<file path="src/rtl/pc_fetch_unit.sv">
// rtl/pc_fetch_unit.sv - PC register, instruction fetch handshake and FETCH/EXEC/HALT sequencer
module pc_fetch_unit #(
  parameter int unsigned     XLEN     = 32,
  parameter logic [XLEN-1:0] RESET_PC = 32'h00000000,
  parameter int unsigned     CNT_W    = 32
) (
  input  logic             clk,
  input  logic             rst,
  output logic             imem_req,
  output logic [XLEN-1:0]  imem_addr,
  input  logic             imem_rvalid,
  input  logic [31:0]      imem_rdata,
  output logic [31:0]      instr_o,
  output logic             instr_valid,
  output logic [XLEN-1:0]  pc_o,
  output logic [XLEN-1:0]  pc_plus4_o,
  input  logic [1:0]       PCSrc2,
  input  logic [XLEN-1:0]  ImmExt,
  input  logic [XLEN-1:0]  ALUResult,
  input  logic             stall,
  output logic             misalign_trap,
  output logic             halted,
  output logic [CNT_W-1:0] instret
);

  typedef enum logic [1:0] {
    S_FETCH = 2'd0,
    S_EXEC  = 2'd1,
    S_HALT  = 2'd2
  } state_t;

  localparam logic [31:0]      NOP      = 32'h00000013;
  localparam logic [XLEN-1:0]  FOUR     = XLEN'(4);
  localparam logic [XLEN-1:0]  LSB_MASK = ~XLEN'(1);
  localparam logic [CNT_W-1:0] CNT_ONE  = CNT_W'(1);

  state_t           state_q, state_d;
  logic [XLEN-1:0]  pc_q;
  logic [31:0]      instr_q;
  logic [CNT_W-1:0] instret_q;
  logic             trap_q;

  logic [XLEN-1:0]  next_pc;
  logic             load_instr;
  logic             commit;
  logic             set_trap;

  // Next-PC mux; jalr clears bit 0 so an odd rs1+imm is still a legal target
  always_comb begin
    next_pc = pc_q + FOUR;
    case (PCSrc2)
      2'b00:   next_pc = pc_q + FOUR;
      2'b01:   next_pc = pc_q + ImmExt;
      default: next_pc = ALUResult & LSB_MASK;
    endcase
  end

  // Sequencer next-state and register-update strobes
  always_comb begin
    state_d    = state_q;
    load_instr = 1'b0;
    commit     = 1'b0;
    set_trap   = 1'b0;
    case (state_q)
      S_FETCH: begin
        if (imem_rvalid) begin
          load_instr = 1'b1;
          state_d    = S_EXEC;
        end
      end
      S_EXEC: begin
        if (!stall) begin
          if (next_pc[1:0] == 2'b00) begin
            commit  = 1'b1;
            state_d = S_FETCH;
          end else begin
            set_trap = 1'b1;
            state_d  = S_HALT;
          end
        end
      end
      S_HALT:  state_d = S_HALT;
      default: state_d = S_FETCH;
    endcase
  end

  // State, PC, instruction register, retire counter and sticky trap
  always_ff @(posedge clk) begin
    if (rst) begin
      state_q   <= S_FETCH;
      pc_q      <= RESET_PC;
      instr_q   <= NOP;
      instret_q <= '0;
      trap_q    <= 1'b0;
    end else begin
      state_q <= state_d;
      if (load_instr) instr_q <= imem_rdata;
      if (commit) begin
        pc_q      <= next_pc;
        instret_q <= instret_q + CNT_ONE;
      end
      if (set_trap) trap_q <= 1'b1;
    end
  end

  assign imem_req      = (state_q == S_FETCH);
  assign instr_valid   = (state_q == S_EXEC);
  assign halted        = (state_q == S_HALT);
  assign imem_addr     = pc_q;
  assign pc_o          = pc_q;
  assign pc_plus4_o    = pc_q + FOUR;
  assign instr_o       = instr_q;
  assign instret       = instret_q;
  assign misalign_trap = trap_q;

endmodule

</file>
<file path="config.mk">
export PLATFORM = asap7
export DESIGN_NAME = pc_fetch_unit
export DESIGN_NICKNAME = d
export VERILOG_FILES = /design/src/rtl/pc_fetch_unit.sv
export SDC_FILE = /design/constraint.sdc
export NUM_CORES = 1
export LEC_CHECK = 0
export ABC_AREA = 0
export BUFFER_PORTS_ARGS = -buffer_cell BUFx2_ASAP7_75t_R
export CORE_AREA = 1 1 17 17.2
export CORNER = BC
export DETAILED_ROUTE_END_ITERATION = 16
export DIE_AREA = 0 0 18 18.2
export PLACE_DENSITY = 0.73
export SLEW_MARGIN = 20
export SYNTH_ARGS = -nofsm -noshare
export SYNTH_HDL_FRONTEND = slang
export SYNTH_SLANG_ARGS = --single-unit
</file>
<file path="constraint.sdc">
# times in ps, capacitances in fF
create_clock -name clk -period 370 [get_ports clk]
set_clock_uncertainty 15 [all_clocks]
set_input_delay 37 -clock clk [delete_from_list [all_inputs] [get_ports clk]]
set_output_delay 37 -clock clk [all_outputs]
set_load 1 [all_outputs]
</file>
==> qor.yml, run 1 <==
vdd_drop_max_v: 0.00404
cp.arrival_ps: 318
gp_congestion: 0.566
synth.ff_latch_count: 99
reg2reg_from: "imem_addr[0]"
ys_seq_area_frac: 0.255
grt_max_degree: 55
syn_to_final_growth_pct: 23.0
finalWorstSetupSlack_ps: -0.261
die_h_um: 18.2
relSlewSlack: 0.652
worstHoldEndpoint: "imem_addr[27]"
async_flop_share: 0
synth_top_cell_by_area: "DFFHQNx1"
synthCells: 936
synth.top_cell.area_share: 0.255
h-tree-depth: 3
r2r_end: "instret[30]"
final_period_minus_worst_setup_slack_ps: 370
hold_depth: 3
first_iter_violations: 190
dr.pass1.iters: 4
root_buffer: "BUFx4"
multi_input_area_um2: 73.5
power.density_cell_area_mw_per_mm2: 7300
tightest_slew_ps: 111
crit_fanout: 3
num_vias: 9855
die_area_um2: 328
drv_cap: 0
r2r_cells: 11
insertedDiodeCount: 0
hold_start: "ALUResult[27]"
drive_above_1_share: 0.560
wirelength_m2_um: 1140
power_w: 0.00101
clk_pin_slew_ps: 27
start_util: 0.445
failed_checks: "negative setup slack"
routed_wl_um: 3020
wl_m3_um: 1380
crit_required_ps: 318
hpwlAfterDp_um: 2290
wl_per_cell_um: 2.24
fmax_mhz: 2700
critPathCaptureType: "output port"
reg2reg_slack_ps: 17
synth_area_leaders: "DFFHQNx1 (26%), XNOR2x2 (9.4%), OA211x2 (7.2%)"
drv_slew: 0
fp-row-count: 59
cts_tree: "built"
syn-mean-instance-area_um2: 0.121
grt.overflow.total: 0
p_leak_nw: 96.4
die_w_um: 18
whs_ps: 4.38
post_drt_via_cell_ratio: 7.33
worstSetupPathType: "reg2out"
hold_viol: 0
numClockSinks: 99
core_um2: 254
gr-usage-all-layers: 0.107
io_pins: 266
synth_fp_nets: 1039
hp-class: "in2reg"
synth_cell_types: 39
fin_crit_sh: 1.00
rsz0062_at_grt: "yes"
m4WireLength_um: 376
io_buffers: 264
regArea_um2: 28.9
synth_warnings: 1
outcome: "finished with violations"
nets: 1324
drc: 0
first_global_vias: 9127
finalSetupViolCount: 1
synth_top_flop_cell: "DFFHQNx1"
nFillCells: 1374
postRouteAntennaNets: 0
clkLatencyLatePin_ps: 53
cts_buffer_depth: 2
synth_area_um2: 113
grt_pass1_wl_um: 4550
tns_ps: -0.261
start_kind: "flop"
cts_buffers: 9
-- cells in the mapped netlist (25+ instances only) --
master and count:
OR2x2 36, OA211x2 70, AO221x1 34, OR3x1 40, XNOR2x2 66, AND2x2 63, AO21x1 79, DFFHQNx1 99
AND3x1 44, BUFx2 76, NAND2x1 36, INVx1 111, OA21x2 25
-- power by group --
group / internal [W] / total (W) / switching (W)
sequential: 0.000426 / 0.000438 / 0.0000123
clock: 0.0000782 / 0.000253 / 0.000175
combinational: 0.000175 / 0.000323 / 0.000148
total: 0.000679 / 0.00101 / 0.000336
-- sequential cells by signal, summed over array words and instances, names as in the netlist --
signal and flops:
instret 32, instr_o 32, misalign_trap 1, imem_addr 32
state_q 2
-- critical path, cell delays in order, from the launching register on --
cell	delay (ps)
DFFHQNx1	43
OR5x1	40
OR4x2	37
OR5x1	41
OR3x1	29
OR2x2	23
OR3x1	22
AND2x2	15
BUFx3	13
-- worst max-delay path by stage --
stage                             from             end  slack, ps
after detailed placement  imem_addr[0]     instret[30]         16
after global routing      imem_addr[6]  pc_plus4_o[31]         -9
after floorplan           imem_addr[0]     instret[30]         21
after global placement    imem_addr[0]     instret[30]         20
after CTS                 imem_addr[6]  pc_plus4_o[31]         -3
final                     imem_addr[6]  pc_plus4_o[31]       -0.3
-- cells in the final DEF (no fill, tap or decap), types with 10 or more instances in the layout --
cell | Yosys | layout
BUFx2 | 76 | 327
INVx1 | 111 | 110
DFFHQNx1 | 99 | 95
AO21x1 | 79 | 79
OA211x2 | 70 | 70
XNOR2x2 | 66 | 66
AND2x2 | 63 | 63
AND3x1 | 44 | 44
OR3x1 | 40 | 40
OR2x2 | 36 | 36
NAND2x1 | 36 | 36
AO221x1 | 34 | 34
OA21x2 | 25 | 25
BUFx3 | 1 | 24
XOR2x2 | 21 | 21
OAI21x1 | 16 | 16
NOR2x1 | 15 | 15
AND4x1 | 13 | 13
MAJx2 | 13 | 13
AO22x1 | 10 | 10
-- cells by family after synthesis --
| family | share of synthesized area |
|---|---|
| DFF | 0.255 |
| AOI/OAI and AO/OA | 0.288 |
| xor gates and xnor gates | 0.127 |
| adders and majority gates | 0.0169 |
| and+or+nand+nor | 0.219 |
| buffers and inverters | 0.0941 |
-- per-layer routing --
layer  vias to the layer above  track usage  share of wire
M5                           0       0.0286          0.038
M4                         122       0.0420           0.12
M2                        5257        0.245           0.38
M1                        3825            -              -
M6                           0            0              0
M3                         651        0.209           0.46
M7                           -            0              0
-- area by class of cell --
class                           instances  area share
Clock buffer                            9     0.00661
Clock inverter                          7     0.00860
Inverter                              111      0.0350
Multi-Input combinational cell        648       0.529
Sequential cell                        99       0.208
Tap cell                              118      0.0248
Timing Repair Buffer                  352       0.188
-- timing repair --
action | CTS | global route
hold endpoints to repair | 37 | 0
hold buffers | 65 | 0
setup buffers | 7 | 4
resized for setup | 4 | 2
endpoints found under the setup margin | 6 | 2
pin swaps | 5 | 4
-- metrics by stage --
stage                     instance area [um2]  worst slack (ps)  utilization  instances
after floorplan                           113              21.3            -        936
after global placement                    131              20.3        0.516       1252
after detailed placement                  131              16.3        0.516       1252
after CTS                                 139             -2.52        0.546       1340
after global routing                      139             -9.01        0.548       1344
final                                     139            -0.261        0.548       1344
Note: power is estimated with default switching activity, not from simulation.
==> run 2: changes to the inputs <==
--- a/config.mk
+++ b/config.mk
@@ -9,6 +9,7 @@
 export BUFFER_PORTS_ARGS = -buffer_cell BUFx2_ASAP7_75t_R
 export CORE_AREA = 1 1 17 17.2
 export CORNER = BC
+export CTS_BUF_LIST = BUFx16f_ASAP7_75t_R
 export DETAILED_ROUTE_END_ITERATION = 16
 export DIE_AREA = 0 0 18 18.2
 export PLACE_DENSITY = 0.73
==> qor.yml, run 2 (same netlist as run 1, synthesis figures left out) <==
grt_max_degree: 55  # unchanged
root_buffer: "BUFx16f"  # was BUFx4
core_um2: 254  # unchanged
hold_depth: 2  # was 3
crit_fanout: 4  # was 3
layout_common_cells: "BUFx2 (279), INVx1 (110), DFFHQNx1 (98)"  # was BUFx2 (327), INVx1 (110), DFFHQNx1 (95)
power.density_cell_area_mw_per_mm2: 8680  # was 7300 mW/mm2
cts_tree: "built"  # unchanged
worstSetupPathType: "reg2out"  # unchanged
p_leak_nw: 96.0  # was 96.4 nW
reg2reg_slack_ps: 20  # was 17 ps
fmax_mhz: 2760  # was 2700 MHz
start_kind: "flop"  # unchanged
gp_congestion: 0.566  # unchanged
insertedDiodeCount: 0  # unchanged
dr.pass1.iters: 4  # unchanged
vdd_drop_max_v: 0.00604  # was 0.00404 V
finalSetupViolCount: 0  # was 1
cts_buffer_depth: 2  # unchanged
crit_required_ps: 318  # about the same
hold_viol: 0  # unchanged
tns_ps: 0  # was -0.261 ps
worstHoldEndpoint: "instr_o[9]"  # was imem_addr[27]
routed_wl_um: 2950  # was 3020 um
die_w_um: 18  # unchanged
syn_to_final_growth_pct: 21.3  # was 23.0%
num_vias: 9561  # was 9,855
mostFrequentLayoutCell: "BUFx2"  # unchanged
nFillCells: 1387  # was 1,374
start_util: 0.445  # unchanged
finalWorstSetupSlack_ps: 7.18  # was -0.261 ps
tightest_slew_ps: 110  # was 111 ps
h-tree-depth: 3  # unchanged
nets: 1273  # was 1,324
hpwlAfterDp_um: 2290  # unchanged
clk_pin_slew_ps: 12  # was 27 ps
die_h_um: 18.2  # unchanged
r2r_cells: 11  # unchanged
io_pins: 266  # unchanged
instances_no_fill: 1293  # was 1,344
power_w: 0.00119  # was 0.00101 W
hp-class: "in2reg"  # unchanged
reg2reg_from: "imem_addr[0]"  # unchanged
place_inst: 1252  # unchanged
wl_per_cell_um: 2.28  # was 2.24 um
clkLatencyLatePin_ps: 41  # was 53 ps
drc: 0  # unchanged
cp.arrival_ps: 311  # was 318 ps
final_util: 0.540  # was 0.548
relSlewSlack: 0.655  # was 0.652
drv_slew: 0  # unchanged
postRouteAntennaNets: 0  # unchanged
cp_cell_sequence: "OR5x1, OR4x2, OR5x1, OR3x1, OR2x2, OR3x1, AND2x2, BUFx3"  # unchanged
grt.overflow.total: 0  # unchanged
r2r_end: "instret[30]"  # unchanged
post_drt_via_cell_ratio: 7.39  # was 7.33
rsz0062_at_grt: "yes"  # unchanged
fp-row-count: 59  # unchanged
critPathSlowestCell: "DFFHQNx2"  # was DFFHQNx1
first_iter_violations: 173  # was 190
drive_above_1_share: 0.538  # was 0.560
slowest_delay_ps: 47  # was 43 ps
gr-usage-all-layers: 0.105  # was 0.107
die_area_um2: 328  # unchanged
outcome: "finished clean"  # was finished with violations
critPathLaunch: "imem_addr[3]"  # was imem_addr[6]
fin_crit_sh: 0.981  # was 1.00
critPathCaptureType: "output port"  # unchanged
place_ws_ps: 16.3  # unchanged
first_global_vias: 8846  # was 9,127
drv_cap: 0  # unchanged
regArea_um2: 28.9  # about the same
io_buffers: 264  # unchanged
cts_buffers: 9  # unchanged
multi_input_area_um2: 73.5  # unchanged
final_period_minus_worst_setup_slack_ps: 363  # was 370 ps
numClockSinks: 99  # unchanged
grt_pass1_wl_um: 4440  # was 4550 um
hold_start: "imem_rdata[9]"  # was ALUResult[27]
## run 2: cell count changes in the layout (fill, tap and decap cells not counted)
cell,change
BUFx16f,+9
BUFx2,-48
DFFHQNx2,-3
DFFHQNx1,+3
BUFx4,-9
BUFx3,-3
## run 2: report_power, final
group          internal (W)  switching [W]
Sequential         0.000430      0.0000126
Combinational      0.000166       0.000144
Clock              0.000239       0.000199
Total              0.000835       0.000356
## run 2: what timing repair did
action	CTS	global route
hold endpoints to repair	13	3
pin swaps	1	2
hold buffers	13	3
endpoints found under the setup margin	2	1
resized for setup	1	1
setup buffers	1	8
## run 2: how the worst max path moves through the flow
stage | endpoint | slack, ps | cells after the start
floorplan | instret[30] | 21 | 11
CTS | pc_plus4_o[31] | 0.03 | 8
global placement | instret[30] | 20 | 11
global route | pc_plus4_o[31] | -1 | 8
detailed placement | instret[30] | 16 | 11
finish | pc_plus4_o[31] | 7 | 8
## run 2: per-layer routing
layer	GRT usage	wire length, um
M2	0.243	1160
M3	0.201	1330
M4	0.0407	347
M5	0.0280	114
M6	0	0
M7	0	0
## run 2: stage by stage
stage                     cell area [um2]  hold slack (ps)
after global placement                131             28.0
after CTS                             136           0.0203
after global routing                  137          0.00475
final                                 137             1.36
after detailed placement              131             28.2
after floorplan                       113             26.5
## run 2: final cells by class
type / count / share of cell area
Multi-Input combinational cell: 648 / 0.536
Sequential cell: 99 / 0.211
Clock inverter: 7 / 0.00872
Inverter: 111 / 0.0355
Timing Repair Buffer: 301 / 0.163
Clock buffer: 9 / 0.0211
Tap cell: 118 / 0.0251
## run 2: critical path: cells and delay by family (launching register included)
family	cells	cell delay, ps
buffers and inverters	1	13
DFF	1	47
and+or+nand+nor	7	208
==> run 3: changes to the inputs <==
--- a/config.mk
+++ b/config.mk
@@ -5,14 +5,15 @@
 export SDC_FILE = /design/constraint.sdc
 export NUM_CORES = 1
 export LEC_CHECK = 0
-export ABC_AREA = 0
+export ABC_AREA = 1
 export BUFFER_PORTS_ARGS = -buffer_cell BUFx2_ASAP7_75t_R
-export CORE_AREA = 1 1 17 17.2
+export CORE_AREA = 1 1 18.3 18.5
 export CORNER = BC
 export CTS_BUF_LIST = BUFx16f_ASAP7_75t_R
 export DETAILED_ROUTE_END_ITERATION = 16
-export DIE_AREA = 0 0 18 18.2
-export PLACE_DENSITY = 0.73
+export DIE_AREA = 0 0 19.3 19.5
+export PLACE_DENSITY = 0.72
+export SKIP_LAST_GASP = 1
 export SLEW_MARGIN = 20
 export SYNTH_ARGS = -nofsm -noshare
 export SYNTH_HDL_FRONTEND = slang
==> qor.yml, run 3 <==
fin_crit_sh: 0.917  # was 0.981
power.density_cell_area_mw_per_mm2: 7970  # was 8680 mW/mm2
hold_viol: 0  # unchanged
cp.arrival_ps: 287  # was 311 ps
syn-mean-instance-area_um2: 0.111  # was 0.121 um2
die_w_um: 19.3  # was 18 um
fin_area_um2: 158  # was 137 um2
core_um2: 298  # was 254 um2
worstSetupPathType: "reg2out"  # unchanged
first_iter_violations: 102  # was 173
outcome: "finished clean"  # unchanged
synth_area_leaders: "DFFHQNx1 (22%), AOI21x1 (11%), NOR2x1 (8.6%)"  # was DFFHQNx1 (26%), XNOR2x2 (9.4%), OA211x2 (7.2%)
die_h_um: 19.5  # was 18.2 um
crit_buf_inv: 1  # unchanged
ys_top_cells_by_count: "INVx1 (184), NOR2x1 (130), AOI21x1 (123)"  # was INVx1 (111), DFFHQNx1 (99), AO21x1 (79)
ys_seq_area_frac: 0.219  # was 0.255
tns_ps: 0  # unchanged
synthCells: 1188  # was 936
nets: 1535  # was 1,273
synth_top_flop_cell: "DFFHQNx1"  # unchanged
cts_tree: "built"  # unchanged
clk_pin_slew_ps: 13  # was 12 ps
cts_resized: 0  # was 1
grt.overflow.total: 0  # unchanged
path_common_cell: "NOR2x2"
p_leak_nw: 101  # was 96.0 nW
synth_top_cell_by_area: "DFFHQNx1"  # unchanged
synth_cell_types: 42  # was 39
routed_wl_um: 3280  # was 2950 um
tightest_slew_ps: 169  # was 110 ps
synth_warnings: 1  # unchanged
finalSetupViolCount: 0  # unchanged
gr-usage-all-layers: 0.106  # was 0.105
first_global_vias: 10246  # was 8,846
hpwlAfterDp_um: 2670  # was 2290 um
drv_cap: 0  # unchanged
async_flop_share: 0  # unchanged
mostFrequentLayoutCell: "BUFx2"  # unchanged
cts_buffer_depth: 2  # unchanged
hp-class: "in2reg"  # unchanged
crit_fanout: 8  # was 4
synth.ff_latch_count: 99  # unchanged
drc: 0  # unchanged
layout_common_cells: "BUFx2 (297), INVx1 (184), NOR2x1 (130)"  # was BUFx2 (279), INVx1 (110), DFFHQNx1 (98)
io_pins: 266  # unchanged
io_buffers: 264  # unchanged
post_drt_via_cell_ratio: 6.84  # was 7.39
vdd_drop_max_v: 0.00391  # was 0.00604 V
grt_pass1_wl_um: 5090  # was 4440 um
crit_family: "simple AND/OR/NAND/NOR gates"  # unchanged
critPathCaptureType: "output port"  # unchanged
h-tree-depth: 3  # unchanged
wl_per_cell_um: 2.09  # was 2.28 um
gp_congestion: 0.597  # was 0.566
fmax_mhz: 2950  # was 2760 MHz
root_buffer: "BUFx16f"  # unchanged
crit_required_ps: 318  # about the same
final_period_minus_worst_setup_slack_ps: 339  # was 363 ps
synth_area_um2: 132  # was 113 um2
numClockSinks: 99  # unchanged
cp_cell_sequence: "NOR2x2, NAND2x2, NOR2x2, NAND3x1, NOR2x2, NAND2x1, NOR2x1, XOR2x2, BUFx2"  # was OR5x1, OR4x2, OR5x1, OR3x1, OR2x2, OR3x1, AND2x2, BUFx3
clkLatencyLatePin_ps: 42  # was 41 ps
insertedDiodeCount: 0  # unchanged
start_util: 0.443  # was 0.445
synth.top_cell.area_share: 0.219  # was 0.255
die_area_um2: 376  # was 328 um2
rsz0062_at_grt: "no"  # was yes
cts_buffers: 9  # unchanged
postRouteAntennaNets: 0  # unchanged
critPathSlowestCell: "DFFHQNx1"  # was DFFHQNx2
relSlewSlack: 0.471  # was 0.655
slowest_delay_ps: 70  # was 47 ps
cts_setup_buffers: 0  # was 1
dpl_cell_area_um2: 150  # was 131 um2
synth_fp_nets: 1291  # was 1,039
start_kind: "flop"  # unchanged
num_vias: 10707  # was 9,561
drive_above_1_share: 0.400  # was 0.538
fp-row-count: 64  # was 59
syn_to_final_growth_pct: 19.6  # was 21.3%
grt_max_degree: 61  # was 55
dr.pass1.iters: 4  # unchanged
synth_most_common_cell: "INVx1"  # unchanged
drv_slew: 0  # unchanged
cts_hold_buf: 33  # was 13
## run 3: changes by cell type after synthesis, sizes merged, moves of 68 or more
cell | previous run | this run
OA211 | 70 | 2
NOR2 | 15 | 141
OA21 | 25 | 96
NAND2 | 36 | 111
AOI21 | 7 | 123
INV | 111 | 208
## run 3: kinds of logic (layout without fill, tap and decap cells)
family                   after synthesis  in the layout  synth area share
AO/OA/AOI/OAI                        381            381             0.318
XOR/XNOR                              72             72            0.0879
adder cells (fa/ha/maj)                1              1           0.00155
buffers and inverters                281            530             0.116
flip-flops                            99             99             0.219
AND/OR/NAND/NOR                      354            354             0.258
## run 3: cell type report
class                           count  area [um2]
Clock buffer                        9        2.89
Clock inverter                      7        2.16
Inverter                          208        9.51
Tap cell                          128        3.73
Multi-Input combinational cell    808        87.8
Sequential cell                    99        28.9
Timing Repair Buffer              306        22.8
Fill cell                        1623         140
## run 3: worst min-delay path, cell delays in order
cell and delay, ps:
BUFx2 11, AOI221x1 11, AOI21x1 8
## run 3: report_power, final
group | internal [W] | switching (W)
combinational | 0.000163 | 0.000193
sequential | 0.000430 | 0.0000156
clock | 0.000245 | 0.000211
total | 0.000837 | 0.000420
## run 3: metal layers
layer / vias to the layer above / share of wire / wire length [um] / global-route usage
M6: 0 / 0 / 0 / 0
M7: - / 0 / 0 / 0
M4: 172 / 0.12 / 409 / 0.0462
M1: 4265 / - / - / -
M2: 5598 / 0.35 / 1160 / 0.231
M3: 672 / 0.47 / 1540 / 0.206
M5: 0 / 0.052 / 169 / 0.0349
## run 3: path summary, 6_finish.rpt
path	cells after the start	slack, ps	endpoint	startpoint
setup reg to reg	11	70	instret[24]	imem_addr[0]
hold / removal	3	3	imem_addr[22]	ALUResult[22]
hold reg to reg	1	25	instret[20]	instret[20]
setup / recovery	9	31	pc_plus4_o[24]	imem_addr[2]
## run 3: through the flow
step	total power, W	utilization	worst slack (ps)	cells	hold slack (ps)
finish	0.00126	0.530	30.6	1565	2.96
CTS	0.00126	0.530	31.3	1565	0.459
global route	0.00129	0.530	21.5	1565	1.98
floorplan	0.000723	-	118	1188	23.0
global placement	0.000804	0.505	64.0	1516	24.0
detailed placement	0.000806	0.505	61.1	1516	24.9
